[src/rtl/int4_mac_seq.sv]
// int4_mac_seq: sequences a K-block dot-product job through one combinational int4_mac instance.
// Optional build macro INT4_MAC_SAT_EN: saturate the accumulator at 24'hFFFFFF and expose res_sat.
module int4_mac_seq #(
    parameter int CNT_W = 8
) (
    input  logic             clk,
    input  logic             rst_n,
    input  logic             start,
    input  logic [CNT_W-1:0] num_blocks,
    input  logic             abort,
    input  logic             in_valid,
    output logic             in_ready,
    input  logic [263:0]     in_a_vec,
    input  logic [263:0]     in_b_vec,
    output logic             mac_en,
    output logic [263:0]     mac_a_vec,
    output logic [263:0]     mac_b_vec,
    output logic [23:0]      mac_psum_in,
    input  logic [23:0]      mac_psum_out,
    output logic             busy,
    output logic             res_valid,
    input  logic             res_ready,
    output logic [23:0]      res_sum,
    output logic [7:0]       res_scale
`ifdef INT4_MAC_SAT_EN
    ,
    output logic             res_sat
`endif
);

    typedef enum logic [1:0] {
        ST_IDLE,
        ST_ACCUM,
        ST_DONE
    } state_t;

    state_t           state_q, state_d;
    logic [23:0]      acc_q, acc_d;
    logic [CNT_W-1:0] cnt_q;
    logic [CNT_W-1:0] nb_q;
    logic [7:0]       scale_q;
    logic             sat_q, sat_d;
    logic             beat;
    logic             last_beat;
    logic             job_start;

    assign beat      = (state_q == ST_ACCUM) && in_valid;
    assign last_beat = (cnt_q == nb_q - CNT_W'(1));
    assign job_start = (state_q == ST_IDLE) && start;

    // Operands always pass through; only the MAC result is qualified by mac_en.
    assign mac_a_vec   = in_a_vec;
    assign mac_b_vec   = in_b_vec;
    assign mac_psum_in = acc_q;

`ifdef INT4_MAC_SAT_EN
    // Contributions are non-negative and under 2^14, so a smaller result means a carry out of bit 23.
    always_comb begin
        acc_d = mac_psum_out;
        sat_d = sat_q;
        if (mac_psum_out < acc_q) begin
            acc_d = 24'hFF_FFFF;
            sat_d = 1'b1;
        end
    end

    assign res_sat = (state_q == ST_DONE) && sat_q;
`else
    always_comb begin
        acc_d = mac_psum_out;
        sat_d = 1'b0;
    end
`endif

    // NOTE: every always_comb output gets a default first so no path can infer a latch.
    always_comb begin
        state_d   = state_q;
        in_ready  = 1'b0;
        mac_en    = 1'b0;
        busy      = 1'b1;
        res_valid = 1'b0;
        res_sum   = 24'd0;
        unique case (state_q)
            ST_IDLE: begin
                busy = 1'b0;
                if (start) begin
                    state_d = (num_blocks == '0) ? ST_DONE : ST_ACCUM;
                end
            end
            ST_ACCUM: begin
                in_ready = 1'b1;
                mac_en   = in_valid;
                if (beat && last_beat) begin
                    state_d = ST_DONE;
                end
            end
            ST_DONE: begin
                res_valid = 1'b1;
                res_sum   = acc_q;
                if (res_ready) begin
                    state_d = ST_IDLE;
                end
            end
            default: state_d = ST_IDLE;
        endcase
        if (abort) begin
            state_d = ST_IDLE;
        end
    end

    assign res_scale = scale_q;

    // NOTE: sequential state uses non-blocking assignments only, so every register samples pre-edge values.
    always_ff @(posedge clk or negedge rst_n) begin
        if (!rst_n) begin
            state_q <= ST_IDLE;
        end else begin
            state_q <= state_d;
        end
    end

    // NOTE: every datapath register is reset; none of them is a memory array.
    always_ff @(posedge clk or negedge rst_n) begin
        if (!rst_n) begin
            acc_q   <= 24'd0;
            cnt_q   <= '0;
            nb_q    <= '0;
            scale_q <= 8'd0;
            sat_q   <= 1'b0;
        end else if (abort) begin
            acc_q <= 24'd0;
            cnt_q <= '0;
            sat_q <= 1'b0;
        end else if (job_start) begin
            acc_q   <= 24'd0;
            cnt_q   <= '0;
            nb_q    <= num_blocks;
            scale_q <= 8'd0;
            sat_q   <= 1'b0;
        end else if (beat) begin
            acc_q <= acc_d;
            cnt_q <= cnt_q + CNT_W'(1);
            sat_q <= sat_d;
            if (cnt_q == '0) begin
                scale_q <= in_a_vec[7:0];
            end
        end
    end

endmodule

[config.mk]
export PLATFORM = ihp-sg13g2
export DESIGN_NAME = int4_mac_seq
export DESIGN_NICKNAME = d
export VERILOG_FILES = /design/src/rtl/int4_mac_seq.sv
export SDC_FILE = /design/constraint.sdc
export NUM_CORES = 1
export LEC_CHECK = 0
export BUFFER_PORTS_ARGS = -buffer_cell sg13g2_buf_2
export CAP_MARGIN = 20
export CORE_AREA = 18 18 378 381
export CTS_CLUSTER_DIAMETER = 50
export DETAILED_ROUTE_END_ITERATION = 8
export DIE_AREA = 0 0 396 399
export PLACE_DENSITY = 0.3
export RECOVER_POWER = 100
export SLEW_MARGIN = 10
export SYNTH_ARGS = -nofsm -noshare
export SYNTH_HDL_FRONTEND = slang
export SYNTH_SLANG_ARGS = --single-unit
[constraint.sdc]
create_clock -name clk -period 1.4 [get_ports clk]
set_input_delay 0.42 -clock clk [delete_from_list [all_inputs] [get_ports clk]]
set_output_delay 0.42 -clock clk [all_outputs]
set_load 0.05 [all_outputs]
==> impl_metrics.env, run 1 <==
export IMPL_status="completed"
export IMPL_grt_first_pass_wirelength_um=98900
export IMPL_ys_types=30
export IMPL_synthTopCellsByCount="buf_1 (539), nand2_1 (71), dfrbpq_1 (50), and2_1 (28), a21oi_1 (26)"
export IMPL_place_congestion=0.773
export IMPL_synth_compound_area_frac=0.0435
export IMPL_wl_metal2_um=38100
export IMPL_drv_fanout=0
export IMPL_timing_hold_violations_final=0
export IMPL_synthTopCellsByArea="buf_1 (46%), dfrbpq_1 (29%), nand2_1 (6.1%)"
export IMPL_combPwrFrac=0.127
export IMPL_cp_required_ns=0.98
export IMPL_cap_violations=0
export IMPL_critical_path_endpoint="mac_en"
export IMPL_grt_use_total=0.0698
export IMPL_io_pins=1154
export IMPL_start_util=0.0652
export IMPL_reg2reg_from="cnt_q[7]"
export IMPL_cp_startpoint="in_valid"
export IMPL_swShare=0.218
export IMPL_die_y_um=399
export IMPL_worstSetupEndpointType="output port"
export IMPL_cp_data_arrival_time_ns=0.91
export IMPL_synth_xor_area_share=0.0224
export IMPL_post_route_min_period_ns=1.33
export IMPL_finalNonFillerCells=442
export IMPL_seqPwrFrac=0.519
export IMPL_taps=0
export IMPL_timing_final_crit_share=0.948
export IMPL_crit_fanout=3
export IMPL_cts_hold_buf=0
export IMPL_synth_top_area_frac=0.465
export IMPL_synth_most_common_cell="buf_1"
export IMPL_synth_mux_area_frac=0.0194
export IMPL_dp_hpwl_um=79800
export IMPL_grt_pass1_vias=3747
export IMPL_fp_row_count=95
export IMPL_drt_wl_total_um=87600
export IMPL_fmax_ghz=0.753
export IMPL_postLayoutCoreUtil=0.0507
export IMPL_area_growth_pct=-22.1
export IMPL_synth_main_ff_cell="dfrbpq_1"
export IMPL_dr_wl_metal3_um=38200
export IMPL_cts_root_buf="buf_16"
export IMPL_antenna_found_initial=0
export IMPL_rr_worst_depth=7
export IMPL_cp_slowest_stage_delay_ns=0.13
export IMPL_p_leak_nw=7670
export IMPL_rsz0062_at_grt="true"
export IMPL_cts_buffer_depth=2
export IMPL_core_area_mm2=0.129
export IMPL_synthSimpleGateAreaFrac=0.149
export IMPL_num_vias=3503
export IMPL_routed_via_density=7.93
export IMPL_synth_top_cell_by_area="buf_1"
export IMPL_hp_class="flip-flop to flip-flop"
export IMPL_antenna_cells=0
export IMPL_worstSkewPairLatency_ns=0.17
export IMPL_synth_nets=1374
export IMPL_cts_tree="done"
export IMPL_drive_gt1_frac=0.226
export IMPL_yosys_warnings=1
export IMPL_io_buffers=113
export IMPL_die_area_mm2=0.158
export IMPL_vdd_drop_max_mv=6.34
export IMPL_ys_ff_latch=50
export IMPL_worst_slew_pin_slew_ns=0.273
export IMPL_fin_skew_ns=0.00455
export IMPL_cp_slowest_cell="nand3b_1"
export IMPL_path_cells="buf_2 > nand3b_1 > buf_2 > inv_1 > buf_8"
export IMPL_cp_common_cell="buf_2"
export IMPL_grt_max_degree=9
export IMPL_fin_nets=1004
export IMPL_finalSetupTns_ns=0
export IMPL_slew_viol_final=0
export IMPL_drt_iter0_drc=173
export IMPL_clockPowerShare=0.354
export IMPL_power_density_mw_per_mm2=627
export IMPL_slew_headroom=0.891
export IMPL_rrSetupSlack_ns=0.08
export IMPL_wl_per_cell_um=198
export IMPL_synth_comb_area_leader="buffers and inverters"
export IMPL_setup_viol=0
export IMPL_die_w_um=396
export IMPL_htree_levels=3
export IMPL_netlist_instances=808
export IMPL_placed_area_mm2=0.00587
export IMPL_drt_pass1_iter_count=4
export IMPL_overflow=0
export IMPL_yosysSeqAreaShare=0.291
export IMPL_drcViolationCount=0
export IMPL_crit_path_start_kind="input pin"
export IMPL_cts_made_buffers=9
export IMPL_crit_type="input pin to output port"
export IMPL_postRouteAntennaNets=0
export IMPL_syn_area_mm2=0.00842
export IMPL_timing_rr_end="state_q[0]"
export IMPL_top_layer_used="Metal5"
export IMPL_final_area_mm2=0.00655
export IMPL_syn_area_per_cell_um2=10.4
export IMPL_cts_sinks=50
export IMPL_power_switching_mw=0.896
export IMPL_clkTransAtPathRegs_ns=0.02
export IMPL_placedCellCount=425
export IMPL_routed_wl_metal4_um=10300
export IMPL_power_internal_mw=3.21
## sequential cells by signal, indices dropped and copies added (netlist names)
name	count
nb_q	8
state_q	2
mac_psum_in	24
cnt_q	8
res_scale	8
## routing by layer
metal   vias up  GRT usage
Metal5        -    0.00313
Metal4       38     0.0395
Metal3      269      0.109
Metal2     1909      0.134
Metal1     1287          -
## worst max-delay path: cells and delay by family
family        cells  cell delay, ns
simple gates      1            0.13
buf+inv           4            0.35
## cell type report
cell class	count	area, µm²
multi-input cells	209	1980
inverters	7	39.9
repair buffers	161	1640
clock buffers	9	408
clock inverters	6	32.7
fillers	9987	123000
flip-flops and latches	50	2450
## cell families (layout without fill, tap and decap cells)
group | after synthesis | count (layout)
AOI/OAI and AO/OA | 39 | 39
xor gates and xnor gates | 13 | 13
buffers and inverters | 549 | 183
DFF | 50 | 50
muxes | 9 | 9
and+or+nand+nor | 148 | 148
## power groups by stage
stage          Clock [mW]  Sequential [mW]  Combinational, mW
5_1_grt              1.55             2.14              0.578
3_5_place_dp            0             2.15              0.549
4_1_cts              1.49             2.13              0.550
2_1_floorplan           0             2.22               1.79
3_3_place_gp            0             2.15              0.547
6_report             1.46             2.13              0.522
## cell usage in the layout (no fill, tap or decap), drive strengths merged, types with 2 or more instances in the layout
master	synthesis	layout
buf	542	170
nand2	71	71
dfrbpq	50	50
and2	28	28
a21oi	26	26
nor2	15	15
inv	7	13
mux2	9	9
o21ai	9	9
nor4	9	9
xor2	8	8
nand2b	5	5
xnor2	5	5
nor3	4	4
or2	3	3
nor2b	3	3
nand3	3	3
or4	3	3
a22oi	2	2
## metrics by stage
step / total power, mW / setup slack (ns) / hold WS (ns)
6_report: 4.11 / 0.0727 / 0.291
5_1_grt: 4.27 / -0.00511 / 0.308
4_1_cts: 4.17 / 0.00345 / 0.300
3_5_place_dp: 2.70 / -0.0559 / 0.292
3_3_place_gp: 2.69 / -0.0241 / 0.289
2_1_floorplan: 4.01 / 0.00310 / 0.317
## worst min path at each step
stage,from,end,depth (start not counted)
after floorplan,nb_q[4],nb_q[4],1
after global placement,res_scale[5],res_scale[5],2
after detailed placement,res_scale[0],res_scale[0],2
after CTS,res_scale[0],res_scale[0],2
after global routing,res_scale[0],res_scale[0],2
final,res_scale[0],res_scale[0],2
## repair_timing
action,CTS,global route
setup buffers,0,2
gates cloned,0,0
endpoints found under the hold margin,0,0
setup endpoints to repair,22,23
gates resized for setup,27,24
(Power assumes the default switching activity.)
==> inputs of run 2 (changes only) <==
- PLACE_DENSITY: 0.3 -> unset
- PLACE_DENSITY_LB_ADDON: unset -> 0.3
- SETUP_SLACK_MARGIN: unset -> 0.1
==> impl_metrics.env, run 2 (synthesis results as in run 1) <==
export IMPL_clkTransAtPathRegs_ns=0.02
export IMPL_core_area_mm2=0.129
export IMPL_worstSetupEndpointType="output port"
export IMPL_worstSkewPairLatency_ns=0.16
export IMPL_grt_first_pass_wirelength_um=89200
export IMPL_drt_iter0_drc=171
export IMPL_cts_sinks=50
export IMPL_fin_skew_ns=0.00235
export IMPL_crit_path_start_kind="input pin"
export IMPL_fmax_ghz=0.762
export IMPL_hp_class="flip-flop to flip-flop"
export IMPL_cts_buffer_depth=2
export IMPL_drt_pass1_iter_count=6
export IMPL_timing_hold_violations_final=0
export IMPL_die_w_um=396
export IMPL_die_area_mm2=0.158
export IMPL_area_growth_pct=-21.3
export IMPL_grt_max_degree=9
export IMPL_cts_made_buffers=9
export IMPL_cts_root_buf="buf_16"
export IMPL_layout_cells_most_common="buf_1"
export IMPL_io_pins=1154
export IMPL_postLayoutCoreUtil=0.0513
export IMPL_worst_slew_pin_slew_ns=0.346
export IMPL_dr_wl_metal3_um=41400
export IMPL_post_route_min_period_ns=1.31
export IMPL_fin_ws_ns=0.0872
export IMPL_final_cell_mix="buf_1 (90), nand2_1 (68), buf_2 (54), dfrbpq_1 (49), a21oi_1 (26)"
export IMPL_drcViolationCount=0
export IMPL_fp_row_count=95
export IMPL_routed_via_density=7.55
export IMPL_dp_hpwl_um=75700
export IMPL_grt_pass1_vias=3701
export IMPL_die_y_um=399
export IMPL_timing_final_crit_share=0.938
export IMPL_vdd_drop_max_mv=8.19
export IMPL_antenna_found_initial=4
export IMPL_p_leak_nw=7660
export IMPL_routed_wl_metal4_um=1810
export IMPL_cap_violations=0
export IMPL_status="completed"
export IMPL_place_congestion=0.908
export IMPL_slew_headroom=0.862
export IMPL_grt_use_total=0.0630
export IMPL_cp_required_ns=0.98
export IMPL_largest_register_ff_count=24
export IMPL_htree_levels=3
export IMPL_cp_data_arrival_time_ns=0.89
export IMPL_antenna_cells=0
export IMPL_fin_nets=1012
export IMPL_finalSetupTns_ns=0
export IMPL_overflow=0
export IMPL_setup_viol=0
export IMPL_top_layer_used="Metal5"
export IMPL_wl_metal2_um=36000
export IMPL_drt_wl_total_um=79700
export IMPL_io_buffers=113
export IMPL_num_vias=3398
export IMPL_place_ws_ns=-0.0768
export IMPL_slew_viol_final=0
export IMPL_wl_per_cell_um=177
export IMPL_cts_tree="done"
export IMPL_taps=0
export IMPL_start_util=0.0652
export IMPL_drive_gt1_frac=0.222
export IMPL_rsz0062_at_grt="true"
export IMPL_crit_type="input pin to output port"
export IMPL_crit_fanout=2
export IMPL_drv_fanout=0
export IMPL_postRouteAntennaNets=0
export IMPL_power_density_mw_per_mm2=617
[run 2: path summary, 6_finish.rpt]
path	start	end	slack, ns	depth (start not counted)
setup / recovery	in_valid	mac_en	0.09	6
hold / removal	res_scale[4]	res_scale[4]	0.31	2
setup reg to reg	state_q[1]	cnt_q[7]	0.12	9
hold reg to reg	res_scale[4]	res_scale[4]	0.31	2
max in group asynchronous	rst_n	mac_psum_in[18]	0.27	3
min in group asynchronous	rst_n	cnt_q[4]	0.57	1
[run 2: power by group]
part / switching (mW) / internal (mW) / total, mW
clock: 0.448 / 0.947 / 1.40
sequential: 0.0705 / 2.07 / 2.14
combinational: 0.348 / 0.194 / 0.542
total: 0.866 / 3.22 / 4.09
[run 2: worst max-delay path, cell delays in order]
cell and delay (ns):
buf_2 0.05, nand3b_1 0.11, buf_1 0.12, buf_8 0.09, inv_8 0.02, buf_8 0.08
[run 2: final cells by class]
| class | count | area [µm²] |
|---|---|---|
| Sequential cell | 50 | 2450 |
| Timing Repair Buffer | 169 | 1680 |
| Multi-Input combinational cell | 209 | 1990 |
| Inverter | 7 | 56.2 |
| Fill cell | 9969 | 122000 |
| Clock inverter | 6 | 32.7 |
| Clock buffer | 9 | 408 |
[run 2: per-stage QoR]
step | std cells | power (mW) | area, µm² | hold slack, ns
after floorplan | 808 | 4.01 | 8420 | 0.317
after global placement | 426 | 2.72 | 5910 | 0.304
after detailed placement | 426 | 2.72 | 5910 | 0.309
after CTS | 445 | 4.13 | 6720 | 0.316
after global routing | 450 | 4.23 | 6620 | 0.333
final | 450 | 4.09 | 6620 | 0.310
[run 2: metal layers]
metal	up-vias	GRT usage
Metal1	1306	-
Metal2	1913	0.126
Metal3	141	0.119
Metal4	38	0.00665
Metal5	-	0.00117
[run 2: timing repair]
action	4_1_cts	5_1_grt
setup buffers	4	5
hold buffers	0	0
gates resized for setup	54	30
hold endpoints to repair	0	0
pin swaps	3	3
endpoints found under the setup margin	31	48
